File: config.mk
export PLATFORM = ihp-sg13g2
export DESIGN_NAME = blackjack_table
export DESIGN_NICKNAME = d
export VERILOG_FILES = /design/src/rtl/blackjack_table.sv
export SDC_FILE = /design/constraint.sdc
export NUM_CORES = 1
export LEC_CHECK = 0
export BUFFER_PORTS_ARGS = -buffer_cell sg13g2_buf_2
export CAP_MARGIN = 0
export CORE_ASPECT_RATIO = 0.9
export CORE_MARGIN = 20
export CORE_UTILIZATION = 30
export DETAILED_ROUTE_END_ITERATION = 8
export GPL_TIMING_DRIVEN = 0
export HOLD_SLACK_MARGIN = 0.02
export PLACE_DENSITY = 0.41
export SLEW_MARGIN = 20
export SYNTH_ARGS = -nofsm -noshare
export SYNTH_HDL_FRONTEND = slang
export SYNTH_SLANG_ARGS = --single-unit
File: constraint.sdc
create_clock -name clk -period 1.9 [get_ports clk]
set_clock_uncertainty 0.05 [all_clocks]
set_input_delay 0.095 -clock clk [delete_from_list [all_inputs] [get_ports clk]]
set_output_delay 0.095 -clock clk [all_outputs]
set_load 0.005 [all_outputs]
File: src/rtl/blackjack_table.sv
// blackjack_table: one-table blackjack round controller.
// Cards are pulled from an external source over a valid/ready handshake and
// both hands are scored with soft-ace accounting. Optional build macro
// BJ_DEALER_H17_EN makes the dealer also draw on a soft total equal to
// DEALER_STAND; without it the dealer stands on any total >= DEALER_STAND.
module blackjack_table #(
  parameter int TARGET       = 21,
  parameter int DEALER_STAND = 17,
  parameter int SCORE_W      = 6,
  parameter int MAX_CARDS    = 8
) (
  input  logic               clk,
  input  logic               rst,
  input  logic               start,
  input  logic               hit,
  input  logic               stay,
  input  logic               card_valid,
  input  logic [3:0]         card_val,
  output logic               card_ready,
  output logic [SCORE_W-1:0] player_score,
  output logic [SCORE_W-1:0] dealer_score,
  output logic               dealer_visible,
  output logic               win,
  output logic               lose,
  output logic               draw,
  output logic               busy
);

  localparam int CNT_W = $clog2(MAX_CARDS + 1);
  localparam logic [SCORE_W:0]   TGT_X = (SCORE_W+1)'(TARGET);
  localparam logic [SCORE_W-1:0] TGT   = SCORE_W'(TARGET);
  localparam logic [SCORE_W-1:0] STAND = SCORE_W'(DEALER_STAND);
  localparam logic [CNT_W-1:0]   MAXC  = CNT_W'(MAX_CARDS);

  typedef enum logic [3:0] {
    S_IDLE, S_DEAL, S_CHECK, S_PLAYER, S_P_DRAW,
    S_DEALER, S_D_DRAW, S_RESOLVE, S_DONE
  } state_t;

  // Face cards and the spare codes 14/15 all score as ten.
  function automatic logic [3:0] clamp_card(input logic [3:0] v);
    return (v > 4'd10) ? 4'd10 : v;
  endfunction

  // Hard total saturates instead of wrapping so a long hand can never look small.
  function automatic logic [SCORE_W-1:0] sat_add(input logic [SCORE_W-1:0] a,
                                                 input logic [3:0] b);
    logic [SCORE_W:0] s;
    s = {1'b0, a} + (SCORE_W+1)'(b);
    return s[SCORE_W] ? '1 : s[SCORE_W-1:0];
  endfunction

  // An ace may count eleven when that keeps the hand at or below the target.
  function automatic logic soft_of(input logic [SCORE_W-1:0] hard, input logic has_ace);
    return has_ace && (({1'b0, hard} + (SCORE_W+1)'(10)) <= TGT_X);
  endfunction

  function automatic logic [SCORE_W-1:0] best_of(input logic [SCORE_W-1:0] hard,
                                                 input logic has_ace);
    return soft_of(hard, has_ace) ? hard + SCORE_W'(10) : hard;
  endfunction

  logic [1:0]         rst_sync_q;
  logic               rst_n_int;
  state_t             state_q, state_d;
  logic [SCORE_W-1:0] p_hard_q, p_hard_d, d_hard_q, d_hard_d;
  logic [CNT_W-1:0]   p_aces_q, p_aces_d, d_aces_q, d_aces_d;
  logic [CNT_W-1:0]   p_cnt_q, p_cnt_d, d_cnt_q, d_cnt_d;
  logic [3:0]         up_q, up_d;
  logic [1:0]         deal_idx_q, deal_idx_d;
  logic               vis_q, vis_d, win_q, win_d, lose_q, lose_d, draw_q, draw_d;
  logic               rdy_q, rdy_d;

  logic               real_card, is_ace, d_wants;
  logic [3:0]         cv;
  logic [SCORE_W-1:0] p_sum, d_sum, p_best, d_best, up_best;

  // Reset asserts asynchronously and releases two clocks later, in step with clk.
  always_ff @(posedge clk or negedge rst) begin
    if (!rst) rst_sync_q <= '0;
    else      rst_sync_q <= {rst_sync_q[0], 1'b1};
  end
  assign rst_n_int = rst_sync_q[1];

  // Void cards complete the handshake but never touch a hand.
  assign real_card = card_valid && rdy_q && (card_val != 4'd0);
  assign cv        = clamp_card(card_val);
  assign is_ace    = (card_val == 4'd1);
  assign p_sum     = sat_add(p_hard_q, cv);
  assign d_sum     = sat_add(d_hard_q, cv);
  assign p_best    = best_of(p_hard_q, p_aces_q != '0);
  assign d_best    = best_of(d_hard_q, d_aces_q != '0);
  assign up_best   = best_of(SCORE_W'(up_q), up_q == 4'd1);

`ifdef BJ_DEALER_H17_EN
  assign d_wants = (d_best < STAND) || ((d_best == STAND) && soft_of(d_hard_q, d_aces_q != '0));
`else
  assign d_wants = (d_best < STAND);
`endif

  // Round sequencing, hand updates and outcome decisions.
  always_comb begin
    state_d    = state_q;
    p_hard_d   = p_hard_q;
    p_aces_d   = p_aces_q;
    p_cnt_d    = p_cnt_q;
    d_hard_d   = d_hard_q;
    d_aces_d   = d_aces_q;
    d_cnt_d    = d_cnt_q;
    up_d       = up_q;
    deal_idx_d = deal_idx_q;
    vis_d      = vis_q;
    win_d      = win_q;
    lose_d     = lose_q;
    draw_d     = draw_q;
    case (state_q)
      S_IDLE, S_DONE: begin
        if (start) begin
          p_hard_d   = '0;
          p_aces_d   = '0;
          p_cnt_d    = '0;
          d_hard_d   = '0;
          d_aces_d   = '0;
          d_cnt_d    = '0;
          up_d       = '0;
          deal_idx_d = '0;
          vis_d      = 1'b0;
          win_d      = 1'b0;
          lose_d     = 1'b0;
          draw_d     = 1'b0;
          state_d    = S_DEAL;
        end
      end
      S_DEAL: begin
        if (real_card) begin
          deal_idx_d = deal_idx_q + 2'd1;
          if (!deal_idx_q[0]) begin
            p_hard_d = p_sum;
            p_aces_d = p_aces_q + CNT_W'(is_ace);
            p_cnt_d  = p_cnt_q + CNT_W'(1);
          end else begin
            d_hard_d = d_sum;
            d_aces_d = d_aces_q + CNT_W'(is_ace);
            d_cnt_d  = d_cnt_q + CNT_W'(1);
            if (deal_idx_q == 2'd1) up_d = cv;
            else                    state_d = S_CHECK;
          end
        end
      end
      S_CHECK: begin
        if ((p_best == TGT) || (d_best == TGT)) begin
          win_d   = (p_best == TGT) && (d_best != TGT);
          lose_d  = (p_best != TGT) && (d_best == TGT);
          draw_d  = (p_best == TGT) && (d_best == TGT);
          vis_d   = 1'b1;
          state_d = S_DONE;
        end else begin
          state_d = S_PLAYER;
        end
      end
      S_PLAYER: begin
        if (stay || (p_cnt_q >= MAXC)) begin
          vis_d   = 1'b1;
          state_d = S_DEALER;
        end else if (hit) begin
          state_d = S_P_DRAW;
        end
      end
      S_P_DRAW: begin
        if (real_card) begin
          p_hard_d = p_sum;
          p_aces_d = p_aces_q + CNT_W'(is_ace);
          p_cnt_d  = p_cnt_q + CNT_W'(1);
          if (p_sum > TGT) begin
            lose_d  = 1'b1;
            vis_d   = 1'b1;
            state_d = S_DONE;
          end else begin
            state_d = S_PLAYER;
          end
        end
      end
      S_DEALER: begin
        state_d = (d_wants && (d_cnt_q < MAXC)) ? S_D_DRAW : S_RESOLVE;
      end
      S_D_DRAW: begin
        if (real_card) begin
          d_hard_d = d_sum;
          d_aces_d = d_aces_q + CNT_W'(is_ace);
          d_cnt_d  = d_cnt_q + CNT_W'(1);
          state_d  = S_DEALER;
        end
      end
      S_RESOLVE: begin
        if ((d_best > TGT) || (p_best > d_best)) win_d  = 1'b1;
        else if (p_best < d_best)                lose_d = 1'b1;
        else                                     draw_d = 1'b1;
        state_d = S_DONE;
      end
      default: state_d = S_IDLE;
    endcase
    rdy_d = (state_d == S_DEAL) || (state_d == S_P_DRAW) || (state_d == S_D_DRAW);
  end

  // State, hands, registered ready and outcome flags.
  always_ff @(posedge clk or negedge rst_n_int) begin
    if (!rst_n_int) begin
      state_q    <= S_IDLE;
      p_hard_q   <= '0;
      p_aces_q   <= '0;
      p_cnt_q    <= '0;
      d_hard_q   <= '0;
      d_aces_q   <= '0;
      d_cnt_q    <= '0;
      up_q       <= '0;
      deal_idx_q <= '0;
      vis_q      <= 1'b0;
      win_q      <= 1'b0;
      lose_q     <= 1'b0;
      draw_q     <= 1'b0;
      rdy_q      <= 1'b0;
    end else begin
      state_q    <= state_d;
      p_hard_q   <= p_hard_d;
      p_aces_q   <= p_aces_d;
      p_cnt_q    <= p_cnt_d;
      d_hard_q   <= d_hard_d;
      d_aces_q   <= d_aces_d;
      d_cnt_q    <= d_cnt_d;
      up_q       <= up_d;
      deal_idx_q <= deal_idx_d;
      vis_q      <= vis_d;
      win_q      <= win_d;
      lose_q     <= lose_d;
      draw_q     <= draw_d;
      rdy_q      <= rdy_d;
    end
  end

  assign card_ready     = rdy_q;
  assign player_score   = p_best;
  assign dealer_score   = vis_q ? d_best : up_best;
  assign dealer_visible = vis_q;
  assign win            = win_q;
  assign lose           = lose_q;
  assign draw           = draw_q;
  assign busy           = (state_q != S_IDLE) && (state_q != S_DONE);

endmodule

### Yosys cells after proc, flatten, opt, wreduce, memory -nomap -nowiden

Cells that the tools add are included.

* output and inout bits: 18
* input bits: 10
* bits in registers: 45
* logic and storage cells: 176

* $lt $le $gt $ge: 11
* equal/unequal tests: 33
* muxes and demuxes: 69
* $add $sub $neg: 13
* reduce and logical (&&, ||, !) cells: 35

Operators with widths (number)
* 2-to-1 mux 4 bit: 27
* 2-to-1 mux 6 bit: 12
* one-hot mux 4 bit (3 select lines): 4
* one-hot mux 6 bit (3 select lines): 2
* one-hot mux 4 bit (8 select lines): 1
* inequality test 2 bit (second input constant): 14
* equality test 4 x 3 -> 1 bit (second input constant): 6
* nonzero test 4 bit: 6
* AND reduction 5 bit: 4
* equality test 4 x 1 -> 1 bit (second input constant): 4
* adder 6 x 4 -> 7 bit: 2
* adder 6 x 4 -> 7 bit (second input constant): 2
* less-or-equal comparator 7 x 5 -> 1 bit (second input constant): 2
* 2-to-1 mux 1 bit: 14
* adder 6 x 4 -> 6 bit (second input constant): 2
* equality test 6 x 5 -> 1 bit (second input constant): 2
* > comparator 6 x 5 -> 1 bit (second input constant): 2
* inequality test 6 x 5 -> 1 bit (second input constant): 2
* adder 4 x 4 -> 5 bit (second input constant): 2
* logical AND 1 bit: 10
* nonzero test 3 bit: 3
* adder 4 x 1 -> 4 bit: 2
* adder 4 x 1 -> 4 bit (second input constant): 2
* equality test 4 x 2 -> 1 bit (second input constant): 2
* 25 further kinds: 32

### Longest topological paths before layout

Gate-level depths: netlist of the first run.

* depth in word-level cells: 11
* depth in mapped cells: 12
* mapped depth without buffers: 8

### Worst setup path after synthesis of the first run

Ideal clock, no wire load.

* path kind: reg2reg
* start point: reg p_aces_q[0]
* end point: reg draw_q, in the netlist draw
* data arrival time: 1320 ps
* stages on the path, launching flop included: 10
* required time: 1723 ps
* period minus slack after synthesis: 1497 ps
* buffers on the path: 1
* slack: 403 ps
* cells stage by stage: dfrbpq_1 > buf_8 > or4_1 > and2_2 > a22oi_1 > xnor2_1 > nand4_1 > nor4_1 > nor2_1 > o21ai_1

* word-level cells in the longest chain between the ends: 7
* elaborated cells on any way between the ends: 15

Ends and longest elaborated chain
* from (decl): line 67 `logic [CNT_W-1:0] p_aces_q, p_aces_d, d_aces_q, d_aces_d;`
* from (signal assigned): line 225 `p_aces_q <= p_aces_d;`
* nonzero test 4 bit *: line 91 `assign p_best = best_of(p_hard_q, p_aces_q != '0);`
* logical AND 1 bit *: line 55 `return has_ace && (({1'b0, hard} + (SCORE_W+1)'(10)) <= TGT_X);`
* 2-to-1 mux 6 bit *: line 60 `return soft_of(hard, has_ace) ? hard + SCORE_W'(10) : hard;`
* named net player_score[2]: line 20 `output logic [SCORE_W-1:0] player_score,`
* > comparator 6 bit / equality test 6 x 5 -> 1 bit (equally long branches): line 195, 151, 154
* logical OR 1 bit (tied with other cells): line 195 `if ((d_best > TGT) || (p_best > d_best)) win_d = 1'b1;`
* inequality test 2 bit (no source line) / 2-to-1 mux 1 bit (equally long branches)
* AND reduction 5 bit (no source line) / one-hot mux 1 bit (3 select lines) (equally long branches)
* to (signal assigned): line 235 `draw_q <= draw_d;`
* to (decl): line 71 `logic vis_q, vis_d, win_q, win_d, lose_q, lose_d, draw_q, draw_d;`

Mark *: on every way through the listed nets, which the timed path passes. The rest lies on a longest branch. The select of a mux whose other input is x is not followed.
A chain may end at the register's enable or synchronous reset.

### Final worst setup path of the first run

* start point: in card_val[2]
* end point: reg d_aces_q[2]

* word-level cells in the longest chain between the ends: 5
* elaborated cells on any way between the ends: 11

Ends and longest elaborated chain
* from (decl): line 18 `input logic [3:0] card_val,`
* equality test 4 x 1 -> 1 bit: line 88 `assign is_ace = (card_val == 4'd1);`
* adder 4 x 1 -> 4 bit: line 143, 189
* 2-to-1 mux 4 bit: line 137 `if (!deal_idx_q[0]) begin`
* 2-to-1 mux 4 bit: line 135 `if (real_card) begin`
* one-hot mux 4 bit (3 select lines): line 116 `case (state_q)`
* to (signal assigned): line 228 `d_aces_q <= d_aces_d;`
* to (decl): line 67

Several ways; a longest one is shown, not always the timed one. The select of a mux whose other input is x is not followed.

==> impl_metrics.csv, run 1 <==
group,metric,value,unit
drt,wl,16.4,mm
yosys,syn-num-nets,505,
critical_path,reg2reg_from,"state_q[3]",
yosys,yosys.area.top_type,"dfrbpq_1",
placement,dp_hpwl,13.0,mm
yosys,synth.distinct_cells,39,
yosys,yosys_warnings,1,
drt,drc_errors,0,
floorplan,taps,0,
sta,worstMarginPinSlew,442,ps
placement,gp_congestion,0.482,
clock_network,cts_tree,"built",
worst_hold_path,min-delay-start,"card_val[1]",
yosys,yosysMostFrequentCell,"nor2_1",
finish,finalNonFillerCells,567,
placement,dp.cells,548,
floorplan,core,21000,µm²
pwr,vdd_drop_max,4.69,mV
global_routing,antenna_found_initial,0,
floorplan,rows,36,
sta,final_max_slew_viol_count,0,
worst_hold_path,min_path_cells,3,
sta,finalCriticalPeriod,1820,ps
global_routing,grtUsageTotal,0.0657,
finish,insertedDiodeCount,0,
drt,vias,3674,
floorplan,start_util,0.308,
yosys,synth_cells,495,
yosys,netlist.area_leader.share,0.340,
global_routing,overflow,0,
drt,metal3_length,7.69,mm
critical_path,arrival,1830,ps
drt,ant_nets,0,
critical_path,cp-start-kind,"input port",
finish,nNetsFinal,576,
sta,finalSetupTns,0,ps
floorplan,dieArea,35000,µm²
clock_network,cts_max_path_buffers,2,
critical_path,regToRegEndpoint,"d_aces_q[2]",
yosys,syn_area,6480,µm²
yosys,synthTopCellsByArea,"dfrbpq_1 (34%), o21ai_1 (7.4%), nor2_1 (6.7%)",
floorplan,fp.dieW,195,µm
yosys,yosysSeqAreaShare,0.340,
drt,wl_metal4,417,µm
drt,wl_metal2,8.29,mm
sta,slew_headroom,0.824,
sta,layout_worst_path_cycle_share,0.957,
drt,routed_via_density,6.48,
worst_hold_path,hold_path_class,"input port to flop",
critical_path,required,1920,ps
global_routing,grt_max_degree,9,
drt,avgRoutedWirePerCell,28.9,µm
run_status,status,"finished clean",
global_routing,grt_pass1_vias,3705,
floorplan,die_h,179,µm
pwr,leakagePower,881,nW
sta,fanout_violations,0,
finish,fillers,1456,
worst_hold_path,hold_path_end,"up_q[1]",
job,drv_cap,0,
finish,final_layout_size_suffix_gt1_frac,0.152,
critical_path,crit_fanout,8,
critical_path,reg2reg_depth,11,
clock_network,insertion_delay,180,ps
clock_network,cts_sinks,45,
clock_network,cts.clk_slew.worst_paths,30,ps
finish,areaGrowthSynthToFinish,12.1,%
yosys,synth_seq_cells,45,
sta,finalSetupViolations,0,
yosys,synthTopCellsByCount,"nor2_1 (60), o21ai_1 (53), nand2_1 (49)",
clock_network,cts_buffers,9,
global_routing,grt_pass1_wl,25.4,mm
clock_network,ctsHtreeMaxLevel,3,
drt,drtIter0Drc,179,
floorplan,num_io_pins,28,
critical_path,rrSetupSlack,90,ps
yosys,syn_avg_cell_area,13.1,µm²
placement,port_buffers,24,
critical_path,end_kind,"flop",
clock_network,cts-root-buf,"buf_8",
sta,holdWs,94.0,ps
sta,max_freq,550,MHz
sta,finalHoldViolCount,0,
critical_path,critPathKind,"input port to flop",
yosys,ys.flop_type,"dfrbpq_1",
drt,first_pass_iters,4,
pwr,powerDensity,582,nW/µm²
-- power by group --
part | total, W | internal [W] | switching (W)
clock network | 0.000625 | 0.000353 | 0.000271
registers | 0.00170 | 0.00160 | 0.0000954
logic | 0.00190 | 0.000802 | 0.00110
total | 0.00422 | 0.00276 | 0.00146
-- flip-flops by register name (all words and copies together), names as in the netlist --
name            flops
d_hard_q            6
p_hard_q            6
d_aces_q            4
d_cnt_q             4
p_aces_q            4
p_cnt_q             4
state_q             4
up_q                4
deal_idx_q          2
rst_sync_q          2
card_ready          1
dealer_visible      1
draw                1
lose                1
win                 1
-- area by class of cell --
class / count / area (µm²) / share of cell area
clock buffer: 9 / 212 / 0.0292
timing repair buffer: 62 / 541 / 0.0745
inverter: 25 / 140 / 0.0192
tie: 1 / 7.26 / 0.00100
sequential: 45 / 2200 / 0.304
clock inverter: 3 / 16.3 / 0.00225
multi-input combinational: 384 / 3700 / 0.510
buffer: 38 / 435 / 0.0600
-- cell usage in the layout (no fill, tap or decap), drive strengths merged --
cell | synthesis | final
inv | 25 | 28
nor2 | 62 | 62
dlygate4sd3 | 0 | 1
xnor2 | 8 | 8
xor2 | 12 | 12
tiehi | 1 | 1
a22oi | 10 | 10
o21ai | 53 | 53
a221oi | 6 | 6
nand2 | 50 | 50
and3 | 4 | 4
nor4 | 7 | 7
and2 | 11 | 11
nor2b | 7 | 7
nand4 | 12 | 12
or4 | 5 | 5
mux2 | 3 | 3
buf | 40 | 108
dfrbpq | 45 | 45
a21o | 13 | 13
a21oi | 40 | 40
nand3 | 25 | 25
or3 | 9 | 9
nor3 | 14 | 14
or2 | 10 | 10
nand3b | 3 | 3
nand2b | 20 | 20
-- routing by layer --
metal | track usage | part of all wire | vias up
Metal1 | - | - | 1871
Metal2 | 0.162 | 0.51 | 1731
Metal3 | 0.108 | 0.47 | 72
Metal4 | 0 | 0.025 | 0
Metal5 | 0 | 0 | -
-- metrics by stage --
step / setup WS (ps) / power, W / area (µm²) / util
floorplan: 403 / 0.00297 / 6480 / -
global placement: 70.8 / 0.00352 / 6700 / 0.318
detailed placement: -290 / 0.00356 / 6910 / 0.328
CTS: -12.0 / 0.00422 / 7190 / 0.342
global route: -1.64 / 0.00453 / 7260 / 0.345
finish: 82.6 / 0.00422 / 7260 / 0.345
-- worst max-delay path: stages --
cell and delay [ps]:
buf_4 70, buf_1 160, or4_1 230, nand3_1 110, buf_4 110, or3_1 160, a21o_1 120, buf_4 80
buf_2 140, or3_2 240, buf_4 110, nor3_1 110, a21o_1 100
-- cell families after synthesis --
kind of cell | Yosys count | synth area share
compound gates | 122 | 0.187
flops | 45 | 0.340
mux | 3 | 0.00868
other cells | 1 | 0.00112
simple gates | 239 | 0.327
buf+inv | 65 | 0.0908
xor+xnor | 20 | 0.0448
-- worst max-delay path by stage --
stage / to / slack, ps / cells past startpoint / from
4_1_cts: d_hard_q[4] / -10 / 12 / state_q[2]
6_report: d_aces_q[2] / 80 / 13 / card_val[2]
3_5_place_dp: d_hard_q[3] / -290 / 12 / card_val[2]
3_3_place_gp: d_hard_q[3] / 70 / 10 / card_val[2]
2_1_floorplan: draw / 400 / 9 / p_aces_q[0]
5_1_grt: d_aces_q[2] / -2 / 11 / state_q[3]
-- what timing repair did --
item	4_1_cts	5_1_grt
endpoints found under the hold margin	2	0
hold buffers	1	0
pin swaps	1	5
setup buffers	2	6
setup endpoints to repair	15	27
gates resized for setup	5	8
Note: power is estimated with default switching activity, not from simulation.
==> inputs of run 2 (changes only) <==
--- a/config.mk
+++ b/config.mk
@@ -5,15 +5,15 @@
 export SDC_FILE = /design/constraint.sdc
 export NUM_CORES = 1
 export LEC_CHECK = 0
-export BUFFER_PORTS_ARGS = -buffer_cell sg13g2_buf_2
 export CAP_MARGIN = 0
 export CORE_ASPECT_RATIO = 0.9
 export CORE_MARGIN = 20
 export CORE_UTILIZATION = 30
 export DETAILED_ROUTE_END_ITERATION = 8
+export DONT_BUFFER_PORTS = 1
 export GPL_TIMING_DRIVEN = 0
 export HOLD_SLACK_MARGIN = 0.02
-export PLACE_DENSITY = 0.41
+export PLACE_DENSITY = 0.4
 export SLEW_MARGIN = 20
 export SYNTH_ARGS = -nofsm -noshare
 export SYNTH_HDL_FRONTEND = slang
==> run 2 against run 1 <==
  * Global-route usage is 0.062 points lower
  * Sequential share of layout area rose by 0.96 points
  * Clock power is 2% higher
  * Wire length is 0.21% higher
  * Critical endpoint is now lose
  * Largest cell class unchanged
  * Largest power group unchanged
==> impl_metrics.csv, run 2 (synthesis gave the netlist of run 1 again) <==
group,metric,value,unit
floorplan,die_h,179,µm
finish,insertedDiodeCount,0,
global_routing,antenna_found_initial,0,
placement,gp_congestion,0.494,
drt,avgRoutedWirePerCell,30.3,µm
sta,layout_worst_path_cycle_share,0.952,
floorplan,num_io_pins,28,
floorplan,fp.dieW,195,µm
clock_network,insertion_delay,190,ps
floorplan,rows,36,
critical_path,arrival,1820,ps
floorplan,taps,0,
clock_network,cts-root-buf,"buf_8",
drt,drtIter0Drc,181,
finish,final_layout_size_suffix_gt1_frac,0.114,
drt,ant_nets,0,
drt,vias,3528,
finish,fillers,1458,
clock_network,cts_tree,"built",
finish,areaGrowthSynthToFinish,8.66,%
critical_path,cp-start-kind,"flop",
drt,routed_via_density,6.51,
clock_network,cts_sinks,45,
worst_hold_path,hold_path_class,"input port to flop",
drt,first_pass_iters,4,
clock_network,cts.clk_slew.worst_paths,30,ps
global_routing,grt_pass1_vias,3649,
finish,most-common-layout-cells,"nor2_1 (58), o21ai_1 (53), nand2_1 (49)",
finish,nNetsFinal,551,
placement,port_buffers,0,
floorplan,dieArea,35000,µm²
sta,finalSetupViolations,0,
pwr,vdd_drop_max,8.45,mV
placement,dp_hpwl,13.0,mm
pwr,powerDensity,598,nW/µm²
critical_path,required,1920,ps
critical_path,rrSetupSlack,90,ps
floorplan,core,21000,µm²
floorplan,start_util,0.308,
sta,finalCriticalPeriod,1810,ps
sta,holdWs,81.5,ps
sta,final_max_slew_viol_count,0,
finish,reg_top3,"d_hard_q x6, p_hard_q x6",
critical_path,crit_fanout,6,
drt,wl,16.4,mm
pwr,p_total,0.00421,W
sta,max_freq,553,MHz
drt,drc_errors,0,
critical_path,critPathKind,"flop to flop",
clock_network,cts_buffers,9,
sta,worstMarginPinSlew,409,ps
sta,slew_headroom,0.837,
clock_network,cts_max_path_buffers,2,
global_routing,grtUsageTotal,0.0651,
critical_path,end_kind,"flop",
sta,finalHoldViolCount,0,
job,drv_cap,0,
run_status,status,"finished clean",
clock_network,ctsHtreeMaxLevel,3,
global_routing,overflow,0,
global_routing,grt_max_degree,9,
pwr,leakagePower,891,nW
global_routing,grt_pass1_wl,25.1,mm
sta,fanout_violations,0,
finish,final_common_cell,"nor2_1",
[run 2: cell count changes in the layout (fill, tap and decap cells not counted)]
cell      before  now
buf_2         43   20
a21oi_2        3    1
nor4_1         6    5
a21oi_1       37   39
nand2b_2       1    0
buf_4          9   10
nor4_2         1    2
buf_1         41   38
nand2b_1      19   20
[run 2: worst paths after layout]
kind                                from            end  depth (start not counted)
max                          p_aces_q[0]           lose                         11
min                          card_val[1]        up_q[1]                          3
max reg2reg                  p_aces_q[0]           lose                         11
min reg2reg                rst_sync_q[0]  rst_sync_q[1]                          0
max in group asynchronous  rst_sync_q[1]           draw                          2
min in group asynchronous            rst  rst_sync_q[0]                          1
[run 2: worst max-delay path, stage by stage (launching register included)]
cell	delay (ps)
dfrbpq_1	180
buf_8	80
or4_1	220
and2_2	130
a22oi_1	260
xnor2_1	180
nand4_1	130
buf_2	120
o21ai_1	120
buf_1	100
or2_2	80
a22oi_1	40
[run 2: where the power goes]
group | internal, W | switching, W | total, W
sequential | 0.00160 | 0.000101 | 0.00170
clock | 0.000353 | 0.000281 | 0.000635
combinational | 0.000763 | 0.00111 | 0.00187
total | 0.00272 | 0.00149 | 0.00421
[run 2: area by class of cell]
class,count,area [µm²],area share
Sequential cell,45,2200,0.313
Tie cell,1,7.26,0.00103
Inverter,25,140,0.0199
Multi-Input combinational cell,384,3700,0.525
Timing Repair Buffer,37,323,0.0459
Clock inverter,3,16.3,0.00232
Clock buffer,9,212,0.0302
Buffer,38,437,0.0621
[run 2: repair_timing]
| item | 4_1_cts | 5_1_grt |
|---|---|---|
| pin swaps | 4 | 8 |
| setup buffers | 4 | 4 |
| hold endpoints to repair | 2 | 0 |
| hold buffers | 1 | 0 |
| endpoints found under the setup margin | 17 | 20 |
| resized for setup | 6 | 8 |
[run 2: through the flow]
step                      cells  area [µm²]  setup slack (ps)  TNS (ps)   util
after floorplan             495        6480               403         0      -
after global placement      495        6480             -30.5     -52.6  0.308
after detailed placement    523        6680              -317     -3740  0.318
after CTS                   539        6980              5.51         0  0.332
after global routing        542        7040             -36.6     -58.9  0.335
final                       542        7040              91.2         0  0.335
[run 2: metal layers]
layer	vias up	global-route usage	wire length [µm]
Metal2	1652	0.159	8630
Metal1	1817	-	-
Metal3	57	0.108	7570
Metal5	-	0	4
Metal4	2	0	226
==> inputs of run 3 (changes only) <==
--- a/config.mk
+++ b/config.mk
@@ -5,7 +5,8 @@
 export SDC_FILE = /design/constraint.sdc
 export NUM_CORES = 1
 export LEC_CHECK = 0
-export CAP_MARGIN = 0
+export CELL_PAD_IN_SITES_DETAIL_PLACEMENT = 0
+export CELL_PAD_IN_SITES_GLOBAL_PLACEMENT = 1
 export CORE_ASPECT_RATIO = 0.9
 export CORE_MARGIN = 20
 export CORE_UTILIZATION = 30
@@ -13,7 +14,7 @@
 export DONT_BUFFER_PORTS = 1
 export GPL_TIMING_DRIVEN = 0
 export HOLD_SLACK_MARGIN = 0.02
-export PLACE_DENSITY = 0.4
+export PLACE_DENSITY = 0.5
 export SLEW_MARGIN = 20
 export SYNTH_ARGS = -nofsm -noshare
 export SYNTH_HDL_FRONTEND = slang
==> run 3 against run 2 <==
  * Final cell count rose by 0.37%
  * Global-route usage about the same
  * Critical path type unchanged
  * Sequential power about the same
==> impl_metrics.csv, run 3 (synthesis gave the netlist of run 1 again) <==
group,metric,value,unit
run_status,status,"finished clean",
finish,nNetsFinal,553,
finish,reg_top3,"d_hard_q x6, p_hard_q x6",
clock_network,cts_sinks,45,
worst_hold_path,hold_path_end,"state_q[3]",
floorplan,start_util,0.308,
floorplan,num_io_pins,28,
drt,routed_via_density,6.55,
sta,finalSetupTns,0,ps
sta,holdWs,135,ps
critical_path,slowest_delay,230,ps
pwr,p_switching,0.00148,W
global_routing,antenna_found_initial,0,
sta,fanout_violations,0,
drt,ant_nets,0,
placement,port_buffers,0,
global_routing,grt_max_degree,9,
pwr,p_int,0.00272,W
global_routing,grtUsageTotal,0.0655,
floorplan,fp.dieW,195,µm
clock_network,cts_max_path_buffers,2,
drt,vias,3562,
placement,gp_congestion,0.493,
critical_path,arrival,1800,ps
critical_path,regToRegEndpoint,"d_hard_q[1]",
worst_hold_path,hold_path_class,"input port to flop",
clock_network,cts-root-buf,"buf_8",
pwr,switching_share,0.352,
floorplan,core,21000,µm²
pwr,powerDensity,592,nW/µm²
critical_path,cp-start-kind,"flop",
finish,insertedDiodeCount,0,
critical_path,crit_chain,"buf_1 -> buf_2 -> nand2b_2 -> or3_1 -> a21o_1 -> buf_4 -> buf_4 -> or3_2 -> buf_4 -> o21ai_1 -> nand2_1 -> nand3_1",
critical_path,required,1910,ps
sta,setup_ws,106,ps
worst_hold_path,min-delay-start,"start",
global_routing,overflow,0,
drt,drc_errors,0,
job,drv_cap,0,
drt,drtIter0Drc,161,
clock_network,cts_tree,"built",
finish,most-common-layout-cells,"nor2_1 (58), o21ai_1 (53), nand2_1 (48)",
pwr,vdd_drop_max,6.61,mV
pwr,pwr-share-comb,0.445,
sta,max_freq,557,MHz
clock_network,cts_buffers,9,
drt,avgRoutedWirePerCell,30.9,µm
drt,first_pass_iters,4,
clock_network,insertion_delay,180,ps
critical_path,reg2reg_depth,12,
floorplan,dieArea,35000,µm²
drt,wl,16.8,mm
critical_path,rrSetupSlack,110,ps
sta,worstMarginPinSlew,317,ps
global_routing,grt_pass1_vias,3634,
sta,finalSetupViolations,0,
clock_network,cts.clk_slew.worst_paths,30,ps
floorplan,taps,0,
floorplan,rows,36,
sta,layout_worst_path_cycle_share,0.944,
critical_path,critPathKind,"flop to flop",
clock_network,ctsHtreeMaxLevel,3,
sta,finalCriticalPeriod,1790,ps
sta,slew_headroom,0.873,
finish,areaGrowthSynthToFinish,9.55,%
floorplan,die_h,179,µm
pwr,clock_power_share,0.150,
pwr,leakagePower,890,nW
critical_path,end_kind,"flop",
pwr,p_total,0.00420,W
sta,finalHoldViolCount,0,
critical_path,reg2reg_from,"state_q[3]",
placement,dp_slack,-424,ps
finish,final_layout_size_suffix_gt1_frac,0.132,
placement,dp_hpwl,13.3,mm
critical_path,slowest_stage,"or3_2",
worst_hold_path,min_path_cells,3,
pwr,power_frac_seq,0.405,
critical_path,cp_common_cell,"buf_4",
critical_path,crit_fanout,8,
sta,final_max_slew_viol_count,0,
finish,final_common_cell,"nor2_1",
finish,final_util,0.337,
global_routing,grt_pass1_wl,25.2,mm
## run 3: cell count changes in the layout (fill, tap and decap cells not counted), sizes merged
cell and delta:
buf +2
## run 3: power groups by stage
stage | combinational, W | clock (W) | sequential, W
global route | 0.00207 | 0.000688 | 0.00173
global placement | 0.00170 | 0 | 0.00174
CTS | 0.00181 | 0.000652 | 0.00171
finish | 0.00187 | 0.000630 | 0.00170
floorplan | 0.00127 | 0 | 0.00170
detailed placement | 0.00176 | 0 | 0.00172
## run 3: repair_timing
item	CTS	global route
hold buffers	1	0
hold endpoints to repair	2	0
setup buffers	5	3
pin swaps	4	8
setup endpoints to repair	16	21
resized for setup	7	18
gates cloned	0	0
## run 3: per-layer routing
| layer | share of wire | wire [µm] | up-vias | track usage |
|---|---|---|---|---|
| Metal3 | 0.48 | 8000 | 41 | 0.113 |
| Metal5 | 0 | 0 | - | 0 |
| Metal4 | 0.017 | 289 | 0 | 0 |
| Metal1 | - | - | 1828 | - |
| Metal2 | 0.51 | 8510 | 1693 | 0.155 |
## run 3: cell type report
cell class	instances	area, µm²
Sequential cell	45	2210
Multi-Input combinational cell	384	3730
Clock inverter	3	16.3
Clock buffer	9	212
Timing Repair Buffer	38	339
Inverter	25	142
Buffer	39	445
Fill cell	1455	13900
Tie cell	1	7.26
## run 3: per-stage QoR
| step | std cells | cell area (µm²) |
|---|---|---|
| 2_1_floorplan | 495 | 6480 |
| 3_3_place_gp | 495 | 6480 |
| 3_5_place_dp | 524 | 6690 |
| 4_1_cts | 541 | 7000 |
| 5_1_grt | 544 | 7100 |
| 6_report | 544 | 7100 |
## run 3: worst max-delay path, delay by kind of cell, from the launching register on
family / cells / cell delay (ps)
AO/OA/AOI/OAI: 2 / 220
buffers and inverters: 5 / 530
flip-flops: 1 / 190
AND/OR/NAND/NOR: 5 / 680
## run 3: worst max path at each step
stage                     start  slack [ps]  depth (start not counted)     endpoint
floorplan           p_aces_q[0]         400                          9         draw
global placement    card_val[2]           3                         10  d_hard_q[3]
finish               state_q[3]         110                         12  d_hard_q[1]
CTS                  state_q[0]          40                         12  p_aces_q[3]
global route         state_q[1]          -2                         13  d_hard_q[3]
detailed placement  card_val[2]        -420                         12  d_hard_q[3]
